This design was run with modified .lib files in place of the original ASAP7 PDK's. Gate delays, capacitances and power were changed (see the excerpt below), so these are not the results of the original ASAP7. The PDK's .lef, .gds and wire RC files are unchanged.

[src/rtl/sr_btn_driver.sv]
// sr_btn_driver: turns two raw, bouncy push buttons (set, reset) into a clean,
// always one-hot S/R drive pair for the downstream SR latch.
// Each button passes through a 2-flop synchronizer, a stability-counter
// debouncer and a rising-edge detector. A two-state command FSM then owns S/R.
// Reset is level-sensitive and always wins over set.
module sr_btn_driver #(
    parameter int DEBOUNCE_CYCLES = 4,
    parameter int CNT_W           = 16
) (
    input  logic clk,
    input  logic rst_n,
    input  logic btn_set,
    input  logic btn_rst,
    output logic S,
    output logic R,
    output logic cmd_pulse,
    output logic conflict
);

    // Last count value before the debounced level is allowed to flip.
    localparam logic [CNT_W-1:0] CNT_LAST = CNT_W'(DEBOUNCE_CYCLES - 1);

    typedef enum logic {
        RST_HELD = 1'b0,
        SET_HELD = 1'b1
    } state_t;

    // Channel 0 is the set button, channel 1 is the reset button.
    logic [1:0] w_btn;
    logic [1:0] w_db;
    logic [1:0] w_rise;

    assign w_btn = {btn_rst, btn_set};

    for (genvar g = 0; g < 2; g++) begin : g_chan
        logic             r_sync1;
        logic             r_sync2;
        logic             r_db;
        logic             r_db_d;
        logic [CNT_W-1:0] r_cnt;

        // Two-flop synchronizer for the asynchronous button input.
        always_ff @(posedge clk or negedge rst_n) begin
            if (!rst_n) begin
                r_sync1 <= 1'b0;
                r_sync2 <= 1'b0;
            end else begin
                r_sync1 <= w_btn[g];
                r_sync2 <= r_sync1;
            end
        end

        // Debounce: the level flips only after DEBOUNCE_CYCLES consecutive
        // differing samples; any agreeing sample restarts the count.
        always_ff @(posedge clk or negedge rst_n) begin
            if (!rst_n) begin
                r_db   <= 1'b0;
                r_db_d <= 1'b0;
                r_cnt  <= '0;
            end else begin
                r_db_d <= r_db;
                if (r_sync2 == r_db) begin
                    r_cnt <= '0;
                end else if (r_cnt == CNT_LAST) begin
                    r_db  <= r_sync2;
                    r_cnt <= '0;
                end else begin
                    r_cnt <= r_cnt + CNT_W'(1);
                end
            end
        end

        assign w_db[g]   = r_db;
        assign w_rise[g] = r_db & ~r_db_d;
    end

    logic   w_set_rise;
    logic   w_rst_rise;
    logic   w_db_rst;
    state_t r_state;
    state_t w_next;
    logic   w_conflict;
    logic   r_cmd_pulse;
    logic   r_conflict;

    assign w_set_rise = w_rise[0];
    assign w_rst_rise = w_rise[1];
    assign w_db_rst   = w_db[1];

    // Next-state logic: reset level dominates; a set press while reset is held
    // is dropped and flagged as a conflict.
    always_comb begin
        w_next     = r_state;
        w_conflict = w_set_rise & w_db_rst;
        case (r_state)
            RST_HELD: if (w_set_rise && !w_db_rst) w_next = SET_HELD;
            SET_HELD: if (w_rst_rise || w_db_rst)  w_next = RST_HELD;
            default:  w_next = RST_HELD;
        endcase
    end

    // State register with the change strobe and conflict strobe registered
    // alongside it, so all outputs move on the same edge.
    always_ff @(posedge clk or negedge rst_n) begin
        if (!rst_n) begin
            r_state     <= RST_HELD;
            r_cmd_pulse <= 1'b0;
            r_conflict  <= 1'b0;
        end else begin
            r_state     <= w_next;
            r_cmd_pulse <= (w_next != r_state);
            r_conflict  <= w_conflict;
        end
    end

    assign S         = (r_state == SET_HELD);
    assign R         = (r_state == RST_HELD);
    assign cmd_pulse = r_cmd_pulse;
    assign conflict  = r_conflict;

endmodule

[config.mk]
export PLATFORM = asap7
export DESIGN_NAME = sr_btn_driver
export DESIGN_NICKNAME = d
export VERILOG_FILES = /design/src/rtl/sr_btn_driver.sv
export SDC_FILE = /design/constraint.sdc
export NUM_CORES = 1
export LEC_CHECK = 0
export BC_NLDM_LIB_FILES = /design/modified/asap7sc7p5t_AO_RVT_FF_nldm_211120.lib /design/modified/asap7sc7p5t_INVBUF_RVT_FF_nldm_220122.lib /design/modified/asap7sc7p5t_OA_RVT_FF_nldm_211120.lib /design/modified/asap7sc7p5t_SIMPLE_RVT_FF_nldm_211120.lib /design/modified/asap7sc7p5t_SEQ_RVT_FF_nldm_220123.lib
export BUFFER_PORTS_ARGS = -buffer_cell BUFx2_ASAP7_75t_R
export CAP_MARGIN = 30
export CORE_MARGIN = 1
export CORE_UTILIZATION = 50
export CORNER = BC
export CTS_BUF_LIST = BUFx8_ASAP7_75t_R
export CTS_CLUSTER_DIAMETER = 10
export DETAILED_ROUTE_END_ITERATION = 12
export PLACE_DENSITY = 0.67
export SYNTH_ARGS = -nofsm -noshare
export SYNTH_HDL_FRONTEND = slang
export SYNTH_SLANG_ARGS = --single-unit
export TNS_END_PERCENT = 100
[constraint.sdc]
# times in ps, capacitances in fF
create_clock -name clk -period 240 [get_ports clk]
set_input_delay 36 -clock clk [delete_from_list [all_inputs] [get_ports clk]]
set_output_delay 36 -clock clk [all_outputs]
set_load 10 [all_outputs]
[asap7_excerpts/config.mk]
# From asap7/config.mk (excerpt)
# A value set with ?= is a default, which the design's own settings replace.
export DONT_USE_CELLS          = *x1p*_ASAP7* *xp*_ASAP7*
export DONT_USE_CELLS          += SDF* ICG*
export PLACE_DENSITY ?= 0.60
export MIN_ROUTING_LAYER       ?= M2
export MIN_CLK_ROUTING_LAYER   ?= M4
export MAX_ROUTING_LAYER       ?= M7
[asap7_excerpts/tech.lef]
# From asap7/lef/asap7_tech_1x_201209.lef (excerpt)
LAYER M1
  TYPE ROUTING ;
  DIRECTION VERTICAL ;
  PITCH 0.036 ;
  WIDTH 0.018 ;
END M1
LAYER M2
  TYPE ROUTING ;
  DIRECTION HORIZONTAL ;
  WIDTH 0.018 ;
  PITCH 0.045 0.036 ;
END M2
LAYER M3
  TYPE ROUTING ;
  DIRECTION VERTICAL ;
  PITCH 0.036 ;
  WIDTH 0.018 ;
END M3
LAYER M4
  TYPE ROUTING ;
  DIRECTION HORIZONTAL ;
  PITCH 0.048 ;
  WIDTH 0.024 ;
END M4
LAYER M5
  TYPE ROUTING ;
  DIRECTION VERTICAL ;
  PITCH 0.048 ;
  WIDTH 0.024 ;
END M5
LAYER M6
  TYPE ROUTING ;
  DIRECTION HORIZONTAL ;
  PITCH 0.064 ;
  WIDTH 0.032 ;
END M6
LAYER M7
  TYPE ROUTING ;
  DIRECTION VERTICAL ;
  PITCH 0.064 ;
  WIDTH 0.032 ;
  TYPE ROUTING ;
  DIRECTION VERTICAL ;
END M7
# From asap7/lef/asap7sc7p5t_28_R_1x_220121a.lef (excerpt)
SITE asap7sc7p5t
  CLASS CORE ;
  SIZE 0.054 BY 0.270 ;
END asap7sc7p5t
[asap7_excerpts/setRC.tcl]
# From asap7/setRC.tcl (excerpt)
# kohm/um and fF/um, for estimates until the routed wires are extracted.
set_layer_rc -layer M2 -resistance 4.62311E-02 -capacitance 1.84542E-01
set_layer_rc -layer M3 -resistance 3.63251E-02 -capacitance 1.53955E-01
set_layer_rc -layer M4 -resistance 2.03083E-02 -capacitance 1.89434E-01
set_layer_rc -layer M5 -resistance 1.93005E-02 -capacitance 1.71593E-01
set_layer_rc -layer M6 -resistance 1.18619E-02 -capacitance 1.76146E-01
set_layer_rc -layer M7 -resistance 1.25311E-02 -capacitance 1.47030E-01
set_wire_rc -signal -resistance 3.23151E-02 -capacitance 1.73323E-01
set_wire_rc -clock -resistance 5.13971E-02 -capacitance 1.44549E-01
[asap7_excerpts/modified/cells.lib]
/* modified .lib (not the original values) */
/* Excerpt of the modified library that the flow read. It holds, for a selection of cell families,
   the type with the most total area after synthesis. Some cells of the worst setup path after
   synthesis are included. Delay tables are given for some arcs of that path, cut to the rows and
   columns near its slews and loads. Further tables are examples, with their first few index points
   only. All files have the units and conditions of the first. Everything else is left out. */
/* /design/modified/asap7sc7p5t_AO_RVT_FF_nldm_211120.lib (modified) */
library (asap7sc7p5t_AO_RVT_FF_nldm_211120) {
  delay_model : table_lookup;
  capacitive_load_unit (1,ff);
  leakage_power_unit : "1pW";
  time_unit : "1ps";
  voltage_unit : "1V";
  input_threshold_pct_fall : 50;
  input_threshold_pct_rise : 50;
  nom_voltage : 0.77;
  output_threshold_pct_fall : 50;
  output_threshold_pct_rise : 50;
  slew_lower_threshold_pct_fall : 10;
  slew_lower_threshold_pct_rise : 10;
  slew_upper_threshold_pct_fall : 90;
  slew_upper_threshold_pct_rise : 90;
  lu_table_template (delay_template_7x7_x1) {
    variable_1 : input_net_transition;
    variable_2 : total_output_net_capacitance;
  }
  cell (AOI21x1_ASAP7_75t_R) {
    area : 0.11664;
    leakage_power () {
      value : 69.4816;
    }
    pin (Y) {
      direction : output;
      function : "(!A1 * !B) + (!A2 * !B)";
      max_capacitance : 23.04;
      timing () {
        related_pin : "A1";
        timing_sense : negative_unate;
        timing_type : combinational;
        cell_rise (delay_template_7x7_x1) {
          index_1 ("5, 10, 20");
          index_2 ("0.36, 0.72, 1.44");
          values ( \
            "8.47476, 9.94621, 12.7498", \
            "9.80986, 11.4457, 14.2978", \
            "11.6365, 13.52, 16.8828" \
          );
        }
      }
    }
    pin (A1) {
      direction : input;
      capacitance : 1.09102;
      rise_capacitance : 1.07649;
      fall_capacitance : 1.09102;
    }
    pin (A2) {
      direction : input;
      capacitance : 0.958998;
      rise_capacitance : 0.958179;
      fall_capacitance : 0.958998;
    }
    pin (B) {
      direction : input;
      capacitance : 1.09263;
      rise_capacitance : 1.09263;
      fall_capacitance : 1.09043;
    }
  }
}
/* /design/modified/asap7sc7p5t_INVBUF_RVT_FF_nldm_220122.lib (modified) */
library (asap7sc7p5t_INVBUF_RVT_FF_nldm_211120) {
  lu_table_template (delay_template_7x7_x1) {
    variable_1 : input_net_transition;
    variable_2 : total_output_net_capacitance;
  }
  cell (BUFx2_ASAP7_75t_R) {
    area : 0.0729;
    leakage_power () {
      value : 66.1037;
    }
    pin (Y) {
      direction : output;
      function : "A";
      max_capacitance : 92.16;
    }
    pin (A) {
      direction : input;
      capacitance : 0.55396;
      rise_capacitance : 0.55396;
      fall_capacitance : 0.553638;
    }
  }
  cell (BUFx3_ASAP7_75t_R) {
    area : 0.08748;
    pin (Y) {
      direction : output;
      function : "A";
      max_capacitance : 92.16;
      timing () {
        related_pin : "A";
        timing_sense : positive_unate;
        timing_type : combinational;
        cell_fall (delay_template_7x7_x1) {
          index_1 ("10, 20, 40");
          index_2 ("5.76, 11.52, 23.04");
          values ( \
            "18.1104, 22.91, 31.9999", \
            "21.196, 26.0084, 35.091", \
            "26.0286, 30.9357, 40.0614" \
          );
        }
      }
    }
    pin (A) {
      direction : input;
      capacitance : 0.665772;
      rise_capacitance : 0.665631;
      fall_capacitance : 0.665772;
    }
  }
  cell (INVx1_ASAP7_75t_R) {
    area : 0.04374;
    leakage_power () {
      value : 20.222;
    }
    pin (Y) {
      direction : output;
      function : "!A";
      max_capacitance : 46.08;
      timing () {
        related_pin : "A";
        timing_sense : negative_unate;
        timing_type : combinational;
        cell_rise (delay_template_7x7_x1) {
          index_1 ("5, 10, 20");
          index_2 ("0.72, 1.44");
          values ( \
            "4.68473, 6.46604", \
            "6.01789, 7.98289", \
            "7.90457, 10.5147" \
          );
        }
      }
    }
    pin (A) {
      direction : input;
      capacitance : 0.752088;
      rise_capacitance : 0.752046;
      fall_capacitance : 0.752088;
    }
  }
}
/* /design/modified/asap7sc7p5t_OA_RVT_FF_nldm_211120.lib (modified) */
library (asap7sc7p5t_OA_RVT_FF_nldm_211120) {
  lu_table_template (delay_template_7x7_x1) {
    variable_1 : input_net_transition;
    variable_2 : total_output_net_capacitance;
  }
  power_lut_template (power_template_7x7_x1) {
    variable_1 : input_transition_time;
    variable_2 : total_output_net_capacitance;
  }
  cell (OAI21x1_ASAP7_75t_R) {
    area : 0.11664;
    leakage_power () {
      value : 84.2486;
    }
    pin (Y) {
      direction : output;
      function : "(!A1 * !A2) + (!B)";
      max_capacitance : 46.08;
      timing () {
        related_pin : "A1";
        timing_sense : negative_unate;
        timing_type : combinational;
        cell_rise (delay_template_7x7_x1) {
          index_1 ("5, 10");
          index_2 ("0.72, 1.44");
          values ( \
            "7.09041, 8.87224", \
            "8.49045, 10.2443" \
          );
        }
      }
      internal_power () {
        related_pin : "B";
        when : "(!A1 * A2)";
        rise_power (power_template_7x7_x1) {
          index_1 ("5, 10, 20");
          index_2 ("0.72, 1.44");
          values ( \
            "0.484197, 0.49356", \
            "0.472981, 0.47863", \
            "0.473115, 0.477402" \
          );
        }
      }
    }
    pin (A1) {
      direction : input;
      capacitance : 0.9418;
      rise_capacitance : 0.9418;
      fall_capacitance : 0.930939;
    }
    pin (A2) {
      direction : input;
      capacitance : 0.819979;
      rise_capacitance : 0.818984;
      fall_capacitance : 0.819979;
    }
    pin (B) {
      direction : input;
      capacitance : 1.04796;
      rise_capacitance : 1.04749;
      fall_capacitance : 1.04796;
    }
  }
}
/* /design/modified/asap7sc7p5t_SIMPLE_RVT_FF_nldm_211120.lib (modified) */
library (asap7sc7p5t_SIMPLE_RVT_FF_nldm_250407) {
  lu_table_template (delay_template_7x7) {
    variable_1 : input_net_transition;
    variable_2 : total_output_net_capacitance;
  }
  power_lut_template (power_template_7x7) {
    variable_1 : input_transition_time;
    variable_2 : total_output_net_capacitance;
  }
  cell (AND2x2_ASAP7_75t_R) {
    area : 0.08748;
    pin (Y) {
      direction : output;
      function : "(A * B)";
      max_capacitance : 92.16;
      timing () {
        related_pin : "B";
        timing_sense : positive_unate;
        timing_type : combinational;
        cell_rise (delay_template_7x7) {
          index_1 ("5, 10");
          index_2 ("1.44, 2.88");
          values ( \
            "18.7729, 22.0126", \
            "20.6495, 23.8752" \
          );
        }
      }
    }
    pin (A) {
      direction : input;
      capacitance : 0.469387;
      rise_capacitance : 0.469387;
      fall_capacitance : 0.460016;
    }
    pin (B) {
      direction : input;
      capacitance : 0.478919;
      rise_capacitance : 0.478195;
      fall_capacitance : 0.478919;
    }
  }
  cell (AND3x1_ASAP7_75t_R) {
    area : 0.08748;
    cell_leakage_power : 62.5478;
    leakage_power () {
      value : 62.5478;
    }
    pin (Y) {
      direction : output;
      function : "(A * B * C)";
      max_capacitance : 46.08;
      internal_power () {
        related_pin : "C";
        rise_power (power_template_7x7) {
          index_1 ("5, 10, 20");
          index_2 ("0.72, 1.44, 2.88");
          values ( \
            "0.37661, 0.386837, 0.399179", \
            "0.365505, 0.375622, 0.388002", \
            "0.355202, 0.36182, 0.372848" \
          );
        }
      }
    }
    pin (A) {
      direction : input;
      capacitance : 0.542257;
      rise_capacitance : 0.54151;
      fall_capacitance : 0.542257;
    }
    pin (B) {
      direction : input;
      capacitance : 0.508331;
      rise_capacitance : 0.508331;
      fall_capacitance : 0.499059;
    }
    pin (C) {
      direction : input;
      capacitance : 0.535696;
      rise_capacitance : 0.535696;
      fall_capacitance : 0.525787;
    }
  }
  cell (NAND2x1_ASAP7_75t_R) {
    area : 0.08748;
    cell_leakage_power : 37.9719;
    leakage_power () {
      value : 37.9719;
    }
    pin (Y) {
      direction : output;
      function : "(!A) + (!B)";
      max_capacitance : 46.08;
      timing () {
        related_pin : "A";
        timing_sense : negative_unate;
        timing_type : combinational;
        cell_rise (delay_template_7x7) {
          index_1 ("5, 10, 20");
          index_2 ("0.72, 1.44");
          values ( \
            "10.5467, 13.2698", \
            "12.7758, 15.5152", \
            "16.7202, 19.9796" \
          );
        }
      }
    }
    pin (A) {
      direction : input;
      capacitance : 1.17609;
      rise_capacitance : 1.17609;
      fall_capacitance : 1.13939;
    }
    pin (B) {
      direction : input;
      capacitance : 1.1778;
      rise_capacitance : 1.17604;
      fall_capacitance : 1.1778;
    }
  }
  cell (NOR2x1_ASAP7_75t_R) {
    area : 0.08748;
    cell_leakage_power : 46.7904;
    leakage_power () {
      value : 46.7904;
    }
    pin (Y) {
      direction : output;
      function : "(!A * !B)";
      max_capacitance : 46.08;
      timing () {
        related_pin : "A";
        timing_sense : negative_unate;
        timing_type : combinational;
        cell_rise (delay_template_7x7) {
          index_1 ("5, 10");
          index_2 ("0.72, 1.44, 2.88");
          values ( \
            "9.19834, 11.7593, 16.7682", \
            "10.8506, 13.4933, 18.5272" \
          );
        }
      }
    }
    pin (A) {
      direction : input;
      capacitance : 1.22017;
      rise_capacitance : 1.17908;
      fall_capacitance : 1.22017;
    }
    pin (B) {
      direction : input;
      capacitance : 1.23669;
      rise_capacitance : 1.23669;
      fall_capacitance : 1.2345;
    }
  }
  cell (OR2x2_ASAP7_75t_R) {
    area : 0.08748;
    pin (Y) {
      direction : output;
      function : "(A) + (B)";
      max_capacitance : 92.16;
      timing () {
        related_pin : "A";
        timing_sense : positive_unate;
        timing_type : combinational;
        cell_fall (delay_template_7x7) {
          index_1 ("10, 20, 40");
          index_2 ("1.44, 2.88, 5.76");
          values ( \
            "22.9699, 26.1369, 31.427", \
            "25.8529, 29.0213, 34.3054", \
            "30.2904, 33.5643, 38.9926" \
          );
        }
      }
    }
    pin (A) {
      direction : input;
      capacitance : 0.648754;
      rise_capacitance : 0.634507;
      fall_capacitance : 0.648754;
    }
    pin (B) {
      direction : input;
      capacitance : 0.646407;
      rise_capacitance : 0.646407;
      fall_capacitance : 0.645762;
    }
  }
  cell (OR3x1_ASAP7_75t_R) {
    area : 0.08748;
    cell_leakage_power : 52.4208;
    leakage_power () {
      value : 52.4208;
    }
    pin (Y) {
      direction : output;
      function : "(A) + (B) + (C)";
      max_capacitance : 46.08;
    }
    pin (A) {
      direction : input;
      capacitance : 0.738675;
      rise_capacitance : 0.738675;
      fall_capacitance : 0.737288;
    }
    pin (B) {
      direction : input;
      capacitance : 0.692901;
      rise_capacitance : 0.67965;
      fall_capacitance : 0.692901;
    }
    pin (C) {
      direction : input;
      capacitance : 0.730283;
      rise_capacitance : 0.715474;
      fall_capacitance : 0.730283;
    }
  }
  cell (TIEHIx1_ASAP7_75t_R) {
    area : 0.04374;
    cell_leakage_power : 0.458368;
    leakage_power () {
      value : 0.458368;
    }
    pin (H) {
      direction : output;
      function : "1";
    }
  }
  cell (XOR2x2_ASAP7_75t_R) {
    area : 0.16038;
    cell_leakage_power : 107.25;
    leakage_power () {
      value : 107.25;
    }
    pin (Y) {
      direction : output;
      function : "(A * !B) + (!A * B)";
      max_capacitance : 92.16;
      timing () {
        related_pin : "B";
        timing_sense : non_unate;
        timing_type : combinational;
        cell_rise (delay_template_7x7) {
          index_1 ("5, 10, 20");
          index_2 ("1.44, 2.88");
          values ( \
            "30.4081, 33.7594", \
            "32.5019, 35.8628", \
            "36.2909, 39.6489" \
          );
        }
      }
    }
    pin (A) {
      direction : input;
      capacitance : 0.806619;
      rise_capacitance : 0.744162;
      fall_capacitance : 0.806619;
    }
    pin (B) {
      direction : input;
      capacitance : 0.876209;
      rise_capacitance : 0.876209;
      fall_capacitance : 0.870912;
    }
  }
}
/* /design/modified/asap7sc7p5t_SEQ_RVT_FF_nldm_220123.lib (modified) */
library (asap7sc7p5t_SEQ_RVT_FF_nldm_220123) {
  lu_table_template (delay_template_7x7) {
    variable_1 : input_net_transition;
    variable_2 : total_output_net_capacitance;
  }
  power_lut_template (passive_power_template_7x1) {
    variable_1 : input_transition_time;
  }
  cell (DFFASRHQNx1_ASAP7_75t_R) {
    area : 0.37908;
    leakage_power () {
      value : 116.309;
    }
    pin (QN) {
      direction : output;
      function : "IQN";
      max_capacitance : 46.08;
      timing () {
        related_pin : "CLK";
        timing_sense : non_unate;
        timing_type : rising_edge;
        cell_fall (delay_template_7x7) {
          index_1 ("5, 10");
          index_2 ("2.88, 5.76");
          values ( \
            "45.8215, 55.2621", \
            "47.3286, 56.7664" \
          );
        }
      }
    }
    pin (CLK) {
      direction : input;
      capacitance : 0.548436;
      rise_capacitance : 0.548436;
      fall_capacitance : 0.548224;
      internal_power () {
        when : "(!D * !RESETN * !SETN * !QN)";
        rise_power (passive_power_template_7x1) {
          index_1 ("5, 10, 20");
          values ( \
            "0.351225, 0.346143, 0.341221" \
          );
        }
      }
    }
    pin (D) {
      direction : input;
      capacitance : 0.679538;
      rise_capacitance : 0.679538;
      fall_capacitance : 0.676357;
    }
    pin (RESETN) {
      direction : input;
      capacitance : 0.875171;
      rise_capacitance : 0.875171;
      fall_capacitance : 0.87233;
    }
    pin (SETN) {
      direction : input;
      capacitance : 1.26926;
      rise_capacitance : 1.2667;
      fall_capacitance : 1.26926;
    }
    ff (IQN,IQNN) {
      clear : "!SETN";
      clocked_on : "CLK";
      next_state : "!D";
      preset : "!RESETN";
    }
  }
}
The following results are with the modified .lib, not the original.
======== Use of the excerpt's cells after synthesis ========
instances and area
  library cell      count  area of all instances (sq um)
  DFFASRHQNx1       42     15.921
  AND3x1            18     1.575
  OAI21x1           13     1.516
  NAND2x1           15     1.312
  OR3x1             12     1.050
  XOR2x2            6      0.962
  AND2x2            7      0.612
  BUFx2             7      0.510
  AOI21x1           4      0.467
  OR2x2             5      0.437
  INVx1             7      0.306
  NOR2x1            2      0.175
  BUFx3             1      0.087
  TIEHIx1           1      0.044
  other types (11)  35     3.791
  all cells         175    28.766

======== Worst setup path after synthesis, arc by arc ========
No wires, ideal clock.
launch
  path type ............................... flip-flop to flip-flop
  launch clock arrival .................... 0.0 ps
arc by arc
  library cell  arc        edges         slew at the input (ps)  load capacitance (fF)  arc delay (ps)
  DFFASRHQNx1   CLK -> QN  rise -> fall  0.0                     4.93                   51.0
  OR4x1         C -> Y     fall -> fall  35.8                    3.02                   49.2
  OR2x2         A -> Y     fall -> fall  28.0                    1.36                   27.5
  BUFx3         A -> Y     fall -> fall  10.6                    7.43                   19.7
  XOR2x2        B -> Y     fall -> rise  15.4                    0.48                   32.3
  AND2x2        B -> Y     rise -> rise  8.3                     0.68                   18.3
end of the path
  arrival time ............................ 198.0 ps
  data required time ...................... 225.5 ps
  slack ................................... 27.5 ps

The following results are with the modified .lib, not the original.
==> run metrics <==
worst setup margin 22.5 ps; crit end category register; worst setup path category reg2reg; leak pwr 10.6 nW; Max Cap Violations 0; H-tree depth 2; CTS Buf Count 5; post-cts resize count 0; crit path from g_chan[1].r_cnt[2]; Detailed Route WL 427 microns; type of origin of the critical path register; total die area 91.9 sq um; adder-cell share of the synthesized area 0%; Clock Latency Late Sink 37 ps; Max Root-Sink Buffers 2; 1st-iter DRT viols 30; VDD IR max 6.17 mV; fmax 4600 MHz; endpoints failing setup 0; arrival time of the worst setup path 240 ps; post-synth cell types 25; Ports 8; Post-DRT Antenna Nets 0; final period utilization 90.6%; Initial Util 52.6%; Seq/Total Area, Yosys 55.3%; total grt overflow 0; # port buffers 7; RSZ-0062 raised after global routing false; P per Cell Area 21900 nW/um^2; global-route total usage across every layer 6.18%; RR Startpoint g_chan[1].r_cnt[2]; clock skew 2.54 ps; row count 27; XOR/XNOR share of the synthesized area 3.35%; GP Congestion 0.566; post-synthesis compound-gate area fraction 9.58%; minimum clock period 217 ps; status complete, no violations; vias in the first global route 1635; largest family of logic cells by synthesized area simple AND/OR/NAND/NOR gates; Fin Setup TNS 0 ps; fraction of layout cells with a size suffix above 1 20.8%; Yosys warning total 1; core area 54.7 sq um; DIE WIDTH 9.59 microns; pre-CTS WS 25.5 ps; worst hold start btn_rst; via/cell ratio 6.55; first-pass GRT wire length 722 microns; synthesized flop and latch total 42; final-report max-slew violation count 0; fin util 60.7%; Pre-Repair DR Iteration Count 2; Nets 230; TritonCTS clock tree built; Area Overhead vs Synth 15.5%; CTS Sinks 42; critical-path maximum fanout 11; critical path required time 263 ps; chip height 9.59 microns; post-synthesis simple-gate area fraction 27.4%; n_diodes 0; clk root buf BUFx8; HP Class in2reg; Rel. slew slack 54.3%; Post-Syn Area 28.8 sq um; DR WL/cell 1.53 microns; Vias 1833; largest net degree at the start of global routing 43; clk slew on worst S/H paths 12 ps; measured slew at the worst slew-check pin 146 ps; post-DP HPWL 305 microns; cells after synthesis 175; Hold Vio Cnt, Final 0; syn_area_per_cell 0.164 sq um; DR DRC count 0
==> where the power goes <==
part	switching (mW)	leakage, nW	internal (mW)
Sequential	0.0270	2.68	0.235
Combinational	0.136	7.34	0.106
Clock	0.0865	0.599	0.136
==> layout make-up <==
type / instances / area (sq um)
clock inverters: 2 / 0.0875
tie cells: 42 / 1.84
clock buffers: 5 / 0.875
inverters: 7 / 0.306
multi-input cells: 115 / 11.6
flip-flops and latches: 42 / 15.9
repair buffers: 13 / 1.01
fillers: 292 / 21.5
well taps: 54 / 1.57
==> routing by layer <==
layer / vias up / GRT usage, % / wire length, microns
M1: 676 / - / -
M3: 96 / 12.4 / 215
M2: 1053 / 14.3 / 169
M5: 0 / 1.57 / 6
M7: - / 0 / 0
M4: 8 / 2.01 / 36
M6: 0 / 0 / 0
==> worst max-delay path, stage by stage (launching register included) <==
cell and delay [ps]:
DFFASRHQNx1 52, OR4x1 50, OR2x2 42, XOR2x2 40, AND2x2 19
==> cells by family (layout without fill, tap and decap cells) <==
group,after synthesis,count (layout)
XOR/XNOR,6,6
flip-flops,42,42
other,1,42
buffers and inverters,17,27
AND/OR/NAND/NOR,85,85
AO/OA/AOI/OAI,24,24
==> cell usage after synthesis (all sizes together) <==
cell	instances	area, sq um
OR2	5	0.437
TIEHI	1	0.0437
OR4	10	1.04
OA21	1	0.102
BUF	10	0.889
INV	7	0.306
OR5	2	0.233
AO21	1	0.0875
OAI21	13	1.52
AND2	7	0.612
XOR2	6	0.962
AND3	21	1.88
NAND2	15	1.31
AOI21	4	0.467
NOR2	2	0.175
AND5	2	0.233
AND4	8	0.816
DFFASRHQN	42	15.9
OA211	5	0.583
OR3	13	1.15
==> registers in the layout (all words and copies together) (netlist names) <==
name / flops
g_chan.r_cnt: 32
g_chan.r_db: 2
g_chan.r_sync1: 2
g_chan.r_sync2: 2
S: 1
cmd_pulse: 1
conflict: 1
g_chan.r_db_d: 1
==> path summary, 6_finish.rpt <==
| kind | end | slack (ps) | depth (start not counted) |
|---|---|---|---|
| worst max-delay path | g_chan[1].r_cnt[8] | 23 | 4 |
| worst min-delay path | g_chan[1].r_sync1 | 11 | 2 |
| worst max register to register | g_chan[1].r_cnt[8] | 23 | 4 |
| worst min register to register | g_chan[1].r_sync2 | 31 | 1 |
| max in group asynchronous | g_chan[1].r_sync2 | 184 | 1 |
| min in group asynchronous | g_chan[1].r_cnt[5] | 27 | 1 |
==> cell usage in the layout (no fill, tap or decap), types with 6 or more instances in the layout <==
master       Yosys  layout
NAND2x1         15      15
OR4x1            9       9
OAI21x1         13      13
AND4x1           8       8
AND2x2           7       7
DFFASRHQNx1     42      42
INVx1            7       9
XOR2x2           6       6
BUFx2            7       9
OR3x1           12      12
TIEHIx1          1      42
AND3x1          18      18
==> metrics by stage <==
step	power, mW	instance area, sq um	std cells	hold slack (ps)
final	0.727	33.2	280	10.9
after global routing	0.749	33.2	280	9.49
after CTS	0.730	33.2	280	10.3
after detailed placement	0.508	32.1	271	31.1
after global placement	0.505	32.1	271	30.3
after floorplan	0.479	30.6	216	19.4
==> what timing repair did <==
item,in CTS,in global routing
setup buffers,0,0
hold buffers,2,0
setup endpoints to repair,0,0
endpoints found under the hold margin,2,0
(Power assumes the default switching activity.)
